## config.mk

```make
export PLATFORM = asap7
export DESIGN_NAME = cluster_link_formatter
export DESIGN_NICKNAME = d
export VERILOG_FILES = /design/src/rtl/cluster_link_formatter.sv
export SDC_FILE = /design/constraint.sdc
export NUM_CORES = 1
export LEC_CHECK = 0
export BUFFER_PORTS_ARGS = -buffer_cell BUFx3_ASAP7_75t_R
export CORE_UTILIZATION = 50
export CORNER = BC
export CTS_BUF_LIST = BUFx8_ASAP7_75t_R
export DETAILED_ROUTE_END_ITERATION = 16
export GPL_TIMING_DRIVEN = 0
export MAX_ROUTING_LAYER = M5
export PLACE_DENSITY = 0.7
export SYNTH_ARGS = -nofsm -noshare
export SYNTH_HDL_FRONTEND = slang
export SYNTH_SLANG_ARGS = --single-unit
```

## constraint.sdc

```tcl
# times in ps, capacitances in fF
create_clock -name clock4x -period 510 [get_ports clock4x]
set_input_delay 51 -clock clock4x [delete_from_list [all_inputs] [get_ports clock4x]]
set_output_delay 51 -clock clock4x [all_outputs]
set_load 0.5 [all_outputs]
```

## src/rtl/cluster_link_formatter.sv

```systemverilog
// Compacts the 8 cluster addresses of each bx and emits them as four 28-bit link frames.
// Optional macro CLUSTER_LINK_BC0_EN: bc0 is carried in the flag bit of frame 0 slot 0.
module cluster_link_formatter #(
  parameter int MAX_ADR       = 1536,
  parameter int FRAMES_PER_BX = 4
) (
  input  logic        clock4x,
  input  logic        global_reset,
  input  logic        bx_strobe,
  input  logic        bc0,
  input  logic [10:0] adr0,
  input  logic [10:0] adr1,
  input  logic [10:0] adr2,
  input  logic [10:0] adr3,
  input  logic [10:0] adr4,
  input  logic [10:0] adr5,
  input  logic [10:0] adr6,
  input  logic [10:0] adr7,
  output logic [27:0] link_data,
  output logic        frame_start,
  output logic [3:0]  cluster_count,
  output logic        sync_err
);

  localparam logic [11:0] MAX_ADR_L  = 12'(MAX_ADR);
  localparam logic [1:0]  LAST_PHASE = 2'(FRAMES_PER_BX - 1);
  localparam logic [27:0] IDLE_LINK  = 28'h3FFFFFF;

  typedef enum logic {IDLE, SEND} state_t;

  logic [7:0][10:0] adr_in;
  assign adr_in = {adr7, adr6, adr5, adr4, adr3, adr2, adr1, adr0};

  // Stage 1: raw capture plus validity mask
  logic [7:0][10:0] s1_adr_q;
  logic [7:0]       s1_mask_q;
  logic             s1_vld_q;
  logic             flag0;

  always_ff @(posedge clock4x) begin
    if (global_reset) begin
      s1_vld_q  <= 1'b0;
      s1_mask_q <= '0;
      s1_adr_q  <= '1;
    end else begin
      s1_vld_q <= bx_strobe;
      if (bx_strobe) begin
        s1_adr_q <= adr_in;
        for (int i = 0; i < 8; i++) begin
          s1_mask_q[i] <= ({1'b0, adr_in[i]} < MAX_ADR_L);
        end
      end
    end
  end

`ifdef CLUSTER_LINK_BC0_EN
  logic s1_bc0_q;
  always_ff @(posedge clock4x) begin
    if (global_reset) begin
      s1_bc0_q <= 1'b0;
    end else if (bx_strobe) begin
      s1_bc0_q <= bc0;
    end
  end
  assign flag0 = s1_bc0_q;
`else
  logic unused_bc0;
  assign unused_bc0 = bc0;
  assign flag0      = 1'b0;
`endif

  // Compaction: valid entries move to the front in input order, the rest stay padded
  logic [7:0][10:0] cmp_adr_d;
  logic [7:0]       cmp_vld_d;
  logic [3:0]       cmp_cnt_d;

  always_comb begin
    cmp_adr_d = '1;
    cmp_vld_d = '0;
    cmp_cnt_d = '0;
    for (int i = 0; i < 8; i++) begin
      if (s1_mask_q[i]) begin
        cmp_adr_d[cmp_cnt_d[2:0]] = s1_adr_q[i];
        cmp_vld_d[cmp_cnt_d[2:0]] = 1'b1;
        cmp_cnt_d                 = cmp_cnt_d + 4'd1;
      end
    end
  end

  function automatic logic [13:0] make_slot(input logic v, input logic f, input logic [10:0] a);
    logic [12:0] body;
    body = {v, f, a};
    return {body, ^body};
  endfunction

  function automatic logic [27:0] make_frame(input logic [1:0] k, input logic [7:0] vld,
                                             input logic [7:0][10:0] adr, input logic f0);
    logic [2:0] i0;
    logic [2:0] i1;
    i0 = {k, 1'b0};
    i1 = {k, 1'b1};
    return {make_slot(vld[i1], 1'b0, adr[i1]),
            make_slot(vld[i0], (k == 2'd0) ? f0 : 1'b0, adr[i0])};
  endfunction

  // Stage 2 and emitter. Frame 0 is formatted straight from the compaction result so it
  // leaves in the same edge that loads the stage-2 list; frames 1..3 read stage 2.
  state_t           state_q;
  logic [1:0]       phase_q;
  logic [7:0][10:0] s2_adr_q;
  logic [7:0]       s2_vld_q;
  logic [27:0]      link_q;
  logic             fs_q;
  logic [3:0]       cnt_q;
  logic             err_q;

  always_ff @(posedge clock4x) begin
    if (global_reset) begin
      state_q  <= IDLE;
      phase_q  <= 2'd0;
      s2_adr_q <= '1;
      s2_vld_q <= '0;
      link_q   <= IDLE_LINK;
      fs_q     <= 1'b0;
      cnt_q    <= 4'd0;
      err_q    <= 1'b0;
    end else if (s1_vld_q) begin
      if (state_q == SEND && phase_q != LAST_PHASE) begin
        err_q <= 1'b1;
      end
      state_q  <= SEND;
      phase_q  <= 2'd0;
      s2_adr_q <= cmp_adr_d;
      s2_vld_q <= cmp_vld_d;
      cnt_q    <= cmp_cnt_d;
      link_q   <= make_frame(2'd0, cmp_vld_d, cmp_adr_d, flag0);
      fs_q     <= 1'b1;
    end else if (state_q == SEND) begin
      fs_q <= 1'b0;
      if (phase_q == LAST_PHASE) begin
        state_q <= IDLE;
        link_q  <= IDLE_LINK;
      end else begin
        phase_q <= phase_q + 2'd1;
        link_q  <= make_frame(phase_q + 2'd1, s2_vld_q, s2_adr_q, 1'b0);
      end
    end else begin
      fs_q   <= 1'b0;
      link_q <= IDLE_LINK;
    end
  end

  assign link_data     = link_q;
  assign frame_start   = fs_q;
  assign cluster_count = cnt_q;
  assign sync_err      = err_q;

endmodule

```

==> flow_summary.yaml, run 1 <==
cells_and_area:
  final_area_um2: 226
  nFillCells: 2181
  area_delta_synth_final_pct: 10.5
  drive_gt1_frac: 0.391
  fin_util: 0.561
  fin_nets: 1855
  diodes: 0
timing:
  timing.final.ws_setup_ps: 148
  setup_viol: 0
  finalHoldViolCount: 0
  max_slew.worst_pin.slew_ps: 58.1
  final.min_clock_period_ps: 362
  drv_slew: 0
  rsz0062_at_grt: "no"
  finalCritPeriodShare: 0.710
  tns_ps: 0
  skew_ps: 4.25
  fmax_ghz: 2.76
  slew_headroom: 0.818
  whs_ps: 7.64
drt:
  via_count: 16300
  drt_iter0_markers: 601
  drc: 0
  via_per_inst: 8.43
  drt-total-wl_um: 5740
  firstDrtPassIters: 4
  route.m3.wl_um: 2700
  wl_per_cell_um: 2.97
  dr_wl_m4_um: 641
  ant_nets: 0
  m2_length_um: 2060
worst_setup_path:
  cpMostUsedCell: "BUFx3"
  crit_end: "link_data[14]$_SDFF_PP1_"
  crit_family: "compound AO/OA/AOI/OAI gates"
  cp_cell_sequence: "BUFx3 > BUFx3 > AND2x2 > AO21x1 > AO221x1 > BUFx2 > BUFx3 > AO221x1 > AOI21x1 > XNOR2x2 > XNOR2x2 > AND3x1 > OA31x2"
  r2r-end: "link_data[14]$_SDFF_PP1_"
  cp.arrival_ps: 419
  r2r-start: "s1_mask_q[2]$_SDFFE_PP0P_"
  end_kind: "register"
  slowest_stage: "DFFHQNx1"
  reg2reg_depth: 13
  cp_max_fo: 10
  crit_start: "s1_mask_q[2]$_SDFFE_PP0P_"
  rrSetupSlack_ps: 148
  crit_required_ps: 567
  startpoint_type: "register"
  crit_type: "register to register"
  crit_path_max_incr_delay_ps: 46
  worst-path-buf-inv: 4
  critical_path_depth: 13
yosys:
  ys.flop_type: "DFFHQNx1"
  synth.cell_area_um2: 205
  synthArstFlopShare: 0
  synth_comb_area_leader: "compound AO/OA/AOI/OAI gates"
  synth_cells: 1612
  syn_nets: 1704
  yosysTopAreaCell: "DFFHQNx1"
  synth_adder_area_share: 0.00192
  ys_ff_latch: 228
  post_synth.cell_area_avg_um2: 0.127
  synth.top_cells.by_area: "DFFHQNx1, AO21x1, NAND2x1"
  netlist_top_cells_count: "DFFHQNx1, AO21x1, BUFx2, NAND2x1, OR2x2"
  synthXorXnorAreaFrac: 0.0351
  synth-compound-area-share: 0.339
  synthSimpleGateAreaFrac: 0.212
  ys_warn_count: 1
  ys_types: 39
  yosys.cell_count.top_type: "DFFHQNx1"
  yosysTopAreaCellShare: 0.325
  ys_seq_area_frac: 0.325
global_route:
  grt_usage: 0.174
  overflow: 0
  grt_pass1_wl_um: 8340
  grt_pass1_vias: 14200
  grt_max_degree: 15
clock_tree:
  cts-resized-gates: 0
  cts_hold_repair.buffers: 0
  clock_latency_ps: 66
  numClockSinks: 228
  htree_levels: 1
  path_clk_slew_ps: 11
  cts_buffers: 27
  cts_tree: "done"
  cts_setup_buffers: 0
  clockRootBuffer: "BUFx8"
  cts_buffer_depth: 3
die:
  coreArea_um2: 404
  io_pins: 126
  die_w_um: 22.2
  dieArea_um2: 494
  die_h_um: 22.2
  start_util: 0.507
  num_rows: 74
place:
  io_buffers: 122
  hpwl_um: 4560
  dp_slack_ps: 154
  gp_congestion: 0.765
  placed_area_um2: 220
pwr:
  power_density_nw_per_um2: 7940
  vdd_drop_max_v: 0.00270
  leakagePower_nw: 154
status:
  status: "complete, no violations"
run:
  maxCapViolCount: 0
worst_hold_path:
  hold_class: "input pin to register"
==> tightest hold or removal path, stage by stage <==
cell	delay (ps)
BUFx3	10
AND3x1	17
AOI211x1	6
==> cell type report <==
type,count,area [um2],area share
plain buffers,174,13.3,0.0586
multi-input cells,1103,120,0.531
well taps,148,4.32,0.0191
clock inverters,15,0.802,0.00354
flip-flops and latches,228,66.5,0.294
repair buffers,122,10.7,0.0472
clock buffers,33,5.77,0.0255
inverters,106,4.64,0.0205
tie cells,1,0.0437,0.000193
==> how the worst min path moves through the flow <==
stage	slack [ps]	start	to	cells after the start
CTS	6	adr5[10]	s1_mask_q[5]$_SDFFE_PP0P_	3
finish	8	adr2[10]	s1_mask_q[2]$_SDFFE_PP0P_	3
global route	6	adr5[10]	s1_mask_q[5]$_SDFFE_PP0P_	3
floorplan	34	s2_adr_q[76]$_SDFFE_PP1P_	s2_adr_q[76]$_SDFFE_PP1P_	1
global placement	35	s2_adr_q[76]$_SDFFE_PP1P_	s2_adr_q[76]$_SDFFE_PP1P_	1
detailed placement	36	s2_adr_q[76]$_SDFFE_PP1P_	s2_adr_q[76]$_SDFFE_PP1P_	1
==> cells by family (layout without fill, tap and decap cells) <==
kind of cell / after synthesis / count (layout)
adder cells (fa/ha/maj): 3 / 3
other: 1 / 1
flip-flops: 228 / 228
AND/OR/NAND/NOR: 488 / 488
buffers and inverters: 280 / 450
AO/OA/AOI/OAI: 568 / 568
XOR/XNOR: 44 / 44
==> flip-flops by register name, summed over array words and instances (netlist names), 2 cells and up <==
register and flops:
s1_adr_q 88, link_data 27, s1_mask_q 8, s2_vld_q 8, cluster_count 3, s2_adr_q 88
phase_q 2
==> through the flow <==
step	instances	total power, mW
after floorplan	1612	1.17
after detailed placement	1882	1.26
final	1930	1.80
after global routing	1930	1.84
after global placement	1882	1.26
after CTS	1930	1.79
==> per-layer routing <==
metal	part of all wire	GRT usage	up-vias
M7	0	-	-
M6	0	-	0
M5	0.058	0.0419	0
M4	0.11	0.0284	255
M3	0.47	0.274	1358
M2	0.36	0.308	8593
M1	-	-	6067
==> placed cells by master (no fill, tap or decap), types with 50 or more instances in the layout <==
cell	instances
DFFHQNx1	228
AO21x1	216
BUFx2	157
NAND2x1	147
OR2x2	134
BUFx3	132
INVx1	115
AO221x1	82
AND3x1	57
AND2x2	50
==> report_power, final <==
part	leakage [nW]	total [mW]	switching, mW	internal, mW
sequential	30.5	0.742	0.0264	0.716
combinational	118	0.505	0.259	0.246
clock	5.43	0.549	0.250	0.299
total	154	1.80	0.536	1.26
Power figures use the tool's default switching activity.
==> run 2, diff against run 1 <==
clock period = 360 ps   (was 510 ps; I/O delays follow)
==> run 2 against run 1 <==
Flip-flop and latch count unchanged. Utilization grew 1.7 points. Sequential share of layout area is 0.88 points lower. Final cell count increased by 5.0%. Routed wire length increased by 1.4%. Critical path depth is 1 lower. Fmax rose by 2.5%. Hold slack worse by 5.7 ps. Sequential power is 42% higher. Worst setup slack lost 140 ps. Clock power increased by 42%. Critical endpoint unchanged.
==> flow_summary.yaml, run 2 (synthesis gave the netlist of run 1 again) <==
status:
  status: "complete, no violations"
clock_tree:
  cts_tree: "done"
  path_clk_slew_ps: 12
  cts-resized-gates: 0
  cts_buffers: 27
  htree_levels: 1
  clock_latency_ps: 66
  numClockSinks: 228
  cts_buffer_depth: 3
  clockRootBuffer: "BUFx8"
drt:
  drt_iter0_markers: 612
  firstDrtPassIters: 4
  drt-total-wl_um: 5820
  ant_nets: 0
  via_per_inst: 8.25
  wl_per_cell_um: 2.87
  via_count: 16700
  drc: 0
die:
  io_pins: 126
  start_util: 0.507
  coreArea_um2: 404
  die_w_um: 22.2
  num_rows: 74
  dieArea_um2: 494
  die_h_um: 22.2
timing:
  rsz0062_at_grt: "no"
  finalHoldViolCount: 0
  finalCritPeriodShare: 0.982
  skew_ps: 4.42
  timing.final.ws_setup_ps: 6.61
  max_slew.worst_pin.slew_ps: 57.0
  slew_headroom: 0.822
  drv_slew: 0
  final.min_clock_period_ps: 353
  setup_viol: 0
  tns_ps: 0
  fmax_ghz: 2.83
cells_and_area:
  layout_commonest_cell: "BUFx2"
  fin_nets: 1951
  area_delta_synth_final_pct: 14.0
  diodes: 0
  drive_gt1_frac: 0.422
  final_cell_mix: "BUFx2, DFFHQNx1, AO21x1"
  fin_util: 0.578
  nFillCells: 2165
worst_setup_path:
  startpoint_type: "register"
  crit_required_ps: 417
  cp_cell_sequence: "BUFx2 > BUFx2 > BUFx2 > BUFx2 > AO221x1 > AO222x2 > AO221x1 > AOI21x1 > XNOR2x2 > XNOR2x2 > AND3x1 > OA31x2"
  cp.arrival_ps: 410
  end_kind: "register"
  crit_type: "register to register"
  cpMostUsedCell: "BUFx2"
  cp_max_fo: 10
  slowest_stage: "DFFHQNx1"
  crit_path_max_incr_delay_ps: 34
global_route:
  grt_usage: 0.177
  grt_pass1_vias: 14600
  grt_pass1_wl_um: 8490
  grt_max_degree: 15
  overflow: 0
place:
  hpwl_um: 4560
  dp_slack_ps: 4.40
  gp_congestion: 0.765
  io_buffers: 122
run:
  maxCapViolCount: 0
pwr:
  power_density_nw_per_um2: 11000
  power_mw: 2.57
  vdd_drop_max_v: 0.00386
  leakagePower_nw: 158
worst_hold_path:
  hold_class: "input pin to register"
[run 2: cell types whose count changed in the layout (fill, tap and decap cells not counted)]
cell	previous run	this run
BUFx2	157	252
BUFx3	132	133
[run 2: repair_timing]
item | 4_1_cts | 5_1_grt
endpoints found under the setup margin | 0 | 1
setup buffers | 0 | 1
endpoints found under the hold margin | 94 | 1
hold buffers | 94 | 1
[run 2: final timing paths]
path / start / to / slack (ps) / cells after the start
max reg2reg: s1_mask_q[0]$_SDFFE_PP0P_ / link_data[14]$_SDFF_PP1_ / 7 / 12
min: adr6[9] / s1_adr_q[75]$_SDFFE_PP1P_ / 2 / 3
max: s1_mask_q[0]$_SDFFE_PP0P_ / link_data[14]$_SDFF_PP1_ / 7 / 12
min reg2reg: s2_adr_q[76]$_SDFFE_PP1P_ / s2_adr_q[76]$_SDFFE_PP1P_ / 36 / 1
[run 2: final cells by class]
class,count,area [um2],area share
Multi-Input combinational cell,1103,120,0.516
Tap cell,148,4.32,0.0185
Buffer,174,13.3,0.0568
Sequential cell,228,66.5,0.285
Clock buffer,33,5.77,0.0248
Timing Repair Buffer,218,17.7,0.0758
Inverter,106,4.64,0.0199
Tie cell,1,0.0437,0.000188
Clock inverter,15,0.802,0.00344
[run 2: per-stage QoR]
step,area [um2],instances,hold WS [ps]
after CTS,233,2024,0.00616
after global routing,233,2026,0.652
final,233,2026,1.91
after floorplan,205,1612,33.9
after global placement,220,1882,35.0
after detailed placement,220,1882,35.7
[run 2: layer usage]
metal	routed length [um]	part of all wire	up-vias	track usage
M1	-	-	6258	-
M2	2070	0.36	8861	0.310
M7	0	0	-	-
M6	0	0	0	-
M5	332	0.057	0	0.0437
M4	645	0.11	225	0.0276
M3	2770	0.48	1380	0.280
[run 2: critical path, delay by kind of cell (launching register included)]
| kind | cells | cell delay (ps) |
|---|---|---|
| xor gates and xnor gates | 2 | 52 |
| DFF | 1 | 34 |
| AOI/OAI and AO/OA | 5 | 126 |
| buffers and inverters | 4 | 103 |
| and+or+nand+nor | 1 | 23 |
[run 2: power breakdown]
part           leakage (nW)  switching [mW]  internal, mW
Combinational           122           0.374         0.365
Sequential             30.5          0.0372          1.01
Clock                  5.43           0.354         0.424
==> run 3, diff against run 2 <==
CTS_BUF_LIST = default   (was BUFx8_ASAP7_75t_R)
==> run 3 against run 2 <==
Combinational power is 3.4% higher. Routed wire length is 1.8% higher. Critical path depth is 1 higher. Clock skew is 2.2 ps higher. Via count is 2.9% higher. Sequential power hardly changed. Sequential share of layout area is 0.91 points lower. Clock-buffer cell count is 14 higher.
==> flow_summary.yaml, run 3 (synthesis gave the netlist of run 1 again) <==
drt:
  drt-total-wl_um: 5930
  drt_iter0_markers: 572
  drc: 0
  wl_per_cell_um: 2.79
  ant_nets: 0
  via_per_inst: 8.10
  firstDrtPassIters: 4
  via_count: 17200
clock_tree:
  cts_buffers: 27
  cts_buffer_depth: 3
  cts_tree: "done"
  htree_levels: 1
  clock_latency_ps: 80
  clockRootBuffer: "BUFx4"
  cts-resized-gates: 0
  numClockSinks: 228
  path_clk_slew_ps: 13
cells_and_area:
  fin_util: 0.597
  seq_area_um2: 66.5
  area_delta_synth_final_pct: 17.7
  final_area_um2: 241
  fin_cells: 2124
  nFillCells: 2123
  multi_input_area_um2: 120
  fin_nets: 2049
  diodes: 0
  final_cell_mix: "BUFx2, DFFHQNx1, AO21x1"
  drive_gt1_frac: 0.455
  layout_commonest_cell: "BUFx2"
timing:
  final.min_clock_period_ps: 359
  finalCritPeriodShare: 0.997
  fmax_ghz: 2.79
  finalHoldViolCount: 0
  timing.final.ws_setup_ps: 0.958
  rsz0062_at_grt: "no"
  slew_headroom: 0.819
  whs_ps: 2.64
  drv_slew: 0
  setup_viol: 0
  tns_ps: 0
  max_slew.worst_pin.slew_ps: 57.9
  skew_ps: 6.65
worst_setup_path:
  r2r-end: "link_data[14]$_SDFF_PP1_"
  crit_required_ps: 428
  rrSetupSlack_ps: 1
  crit_type: "register to register"
  reg2reg_depth: 13
  cp_max_fo: 10
  startpoint_type: "register"
  crit_start: "s1_mask_q[1]$_SDFFE_PP0P_"
  cp.arrival_ps: 427
  crit_end: "link_data[14]$_SDFF_PP1_"
  r2r-start: "s1_mask_q[1]$_SDFFE_PP0P_"
  end_kind: "register"
die:
  num_rows: 74
  dieArea_um2: 494
  die_h_um: 22.2
  start_util: 0.507
  die_w_um: 22.2
  io_pins: 126
  coreArea_um2: 404
pwr:
  power_mw: 2.66
  p_sw_mw: 0.772
  p_clk_frac: 0.317
  share_seq_of_total_power: 0.395
  internal_power_mw: 1.89
  switching_share: 0.290
  leakagePower_nw: 163
  p_comb_frac: 0.287
  power_density_nw_per_um2: 11000
  vdd_drop_max_v: 0.00488
worst_hold_path:
  hold_class: "input pin to register"
global_route:
  top_usage_layer: "M2"
  grt_max_degree: 15
  m2_usage: 0.311
  grt_pass1_wl_um: 8690
  overflow: 0
  grt_pass1_vias: 15100
  grt_usage: 0.181
  use_m3: 0.290
  grtUsagem4: 0.0314
place:
  hpwl_um: 4560
  dp_slack_ps: 4.40
  placed_area_um2: 220
  io_buffers: 122
  dp_cells: 1882
  gp_congestion: 0.765
run:
  maxCapViolCount: 0
status:
  status: "complete, no violations"
## run 3: critical path, stage by stage (launching register included)
cell and delay (ps):
DFFHQNx1 38, BUFx3 22, BUFx2 27, NAND2x1 21, NOR2x1 13, OA31x2 20, BUFx2 22, AO222x2 33
AO221x1 28, AOI21x1 21, XNOR2x2 29, XNOR2x2 23, AND3x1 23, OA31x2 22
## run 3: power by group through the flow
stage          clock network [mW]  registers (mW)  logic, mW
6_report                    0.843            1.05      0.764
5_1_grt                     0.879            1.05      0.785
4_1_cts                     0.846            1.05      0.753
3_5_place_dp                    0            1.08      0.706
3_3_place_gp                    0            1.08      0.703
2_1_floorplan                   0            1.07      0.584
## run 3: routing by layer
| layer | routed length (um) | part of all wire |
|---|---|---|
| M6 | 0 | 0 |
| M7 | 0 | 0 |
| M4 | 652 | 0.11 |
| M3 | 2880 | 0.49 |
| M5 | 301 | 0.051 |
| M2 | 2090 | 0.35 |
## run 3: worst min-delay path by stage
stage | cells past startpoint | start | slack [ps] | end
floorplan | 1 | s2_adr_q[76]$_SDFFE_PP1P_ | 34 | s2_adr_q[76]$_SDFFE_PP1P_
global placement | 1 | s2_adr_q[76]$_SDFFE_PP1P_ | 35 | s2_adr_q[76]$_SDFFE_PP1P_
detailed placement | 1 | s2_adr_q[76]$_SDFFE_PP1P_ | 36 | s2_adr_q[76]$_SDFFE_PP1P_
CTS | 4 | adr6[9] | 0.4 | s1_adr_q[75]$_SDFFE_PP1P_
global route | 4 | adr7[9] | 0.2 | s1_adr_q[86]$_SDFFE_PP1P_
finish | 4 | adr7[9] | 3 | s1_adr_q[86]$_SDFFE_PP1P_
## run 3: area by class of cell
class	instances	share of cell area
Clock buffer	47	0.0292
Buffer	174	0.0550
Tap cell	148	0.0179
Clock inverter	1	0.000484
Sequential cell	228	0.276
Tie cell	1	0.000182
Multi-Input combinational cell	1103	0.499
Timing Repair Buffer	316	0.103
Inverter	106	0.0192
## run 3: repair_timing
item,4_1_cts,5_1_grt
endpoints found under the hold margin,97,1
setup buffers,0,1
setup endpoints to repair,0,1
hold buffers,192,1
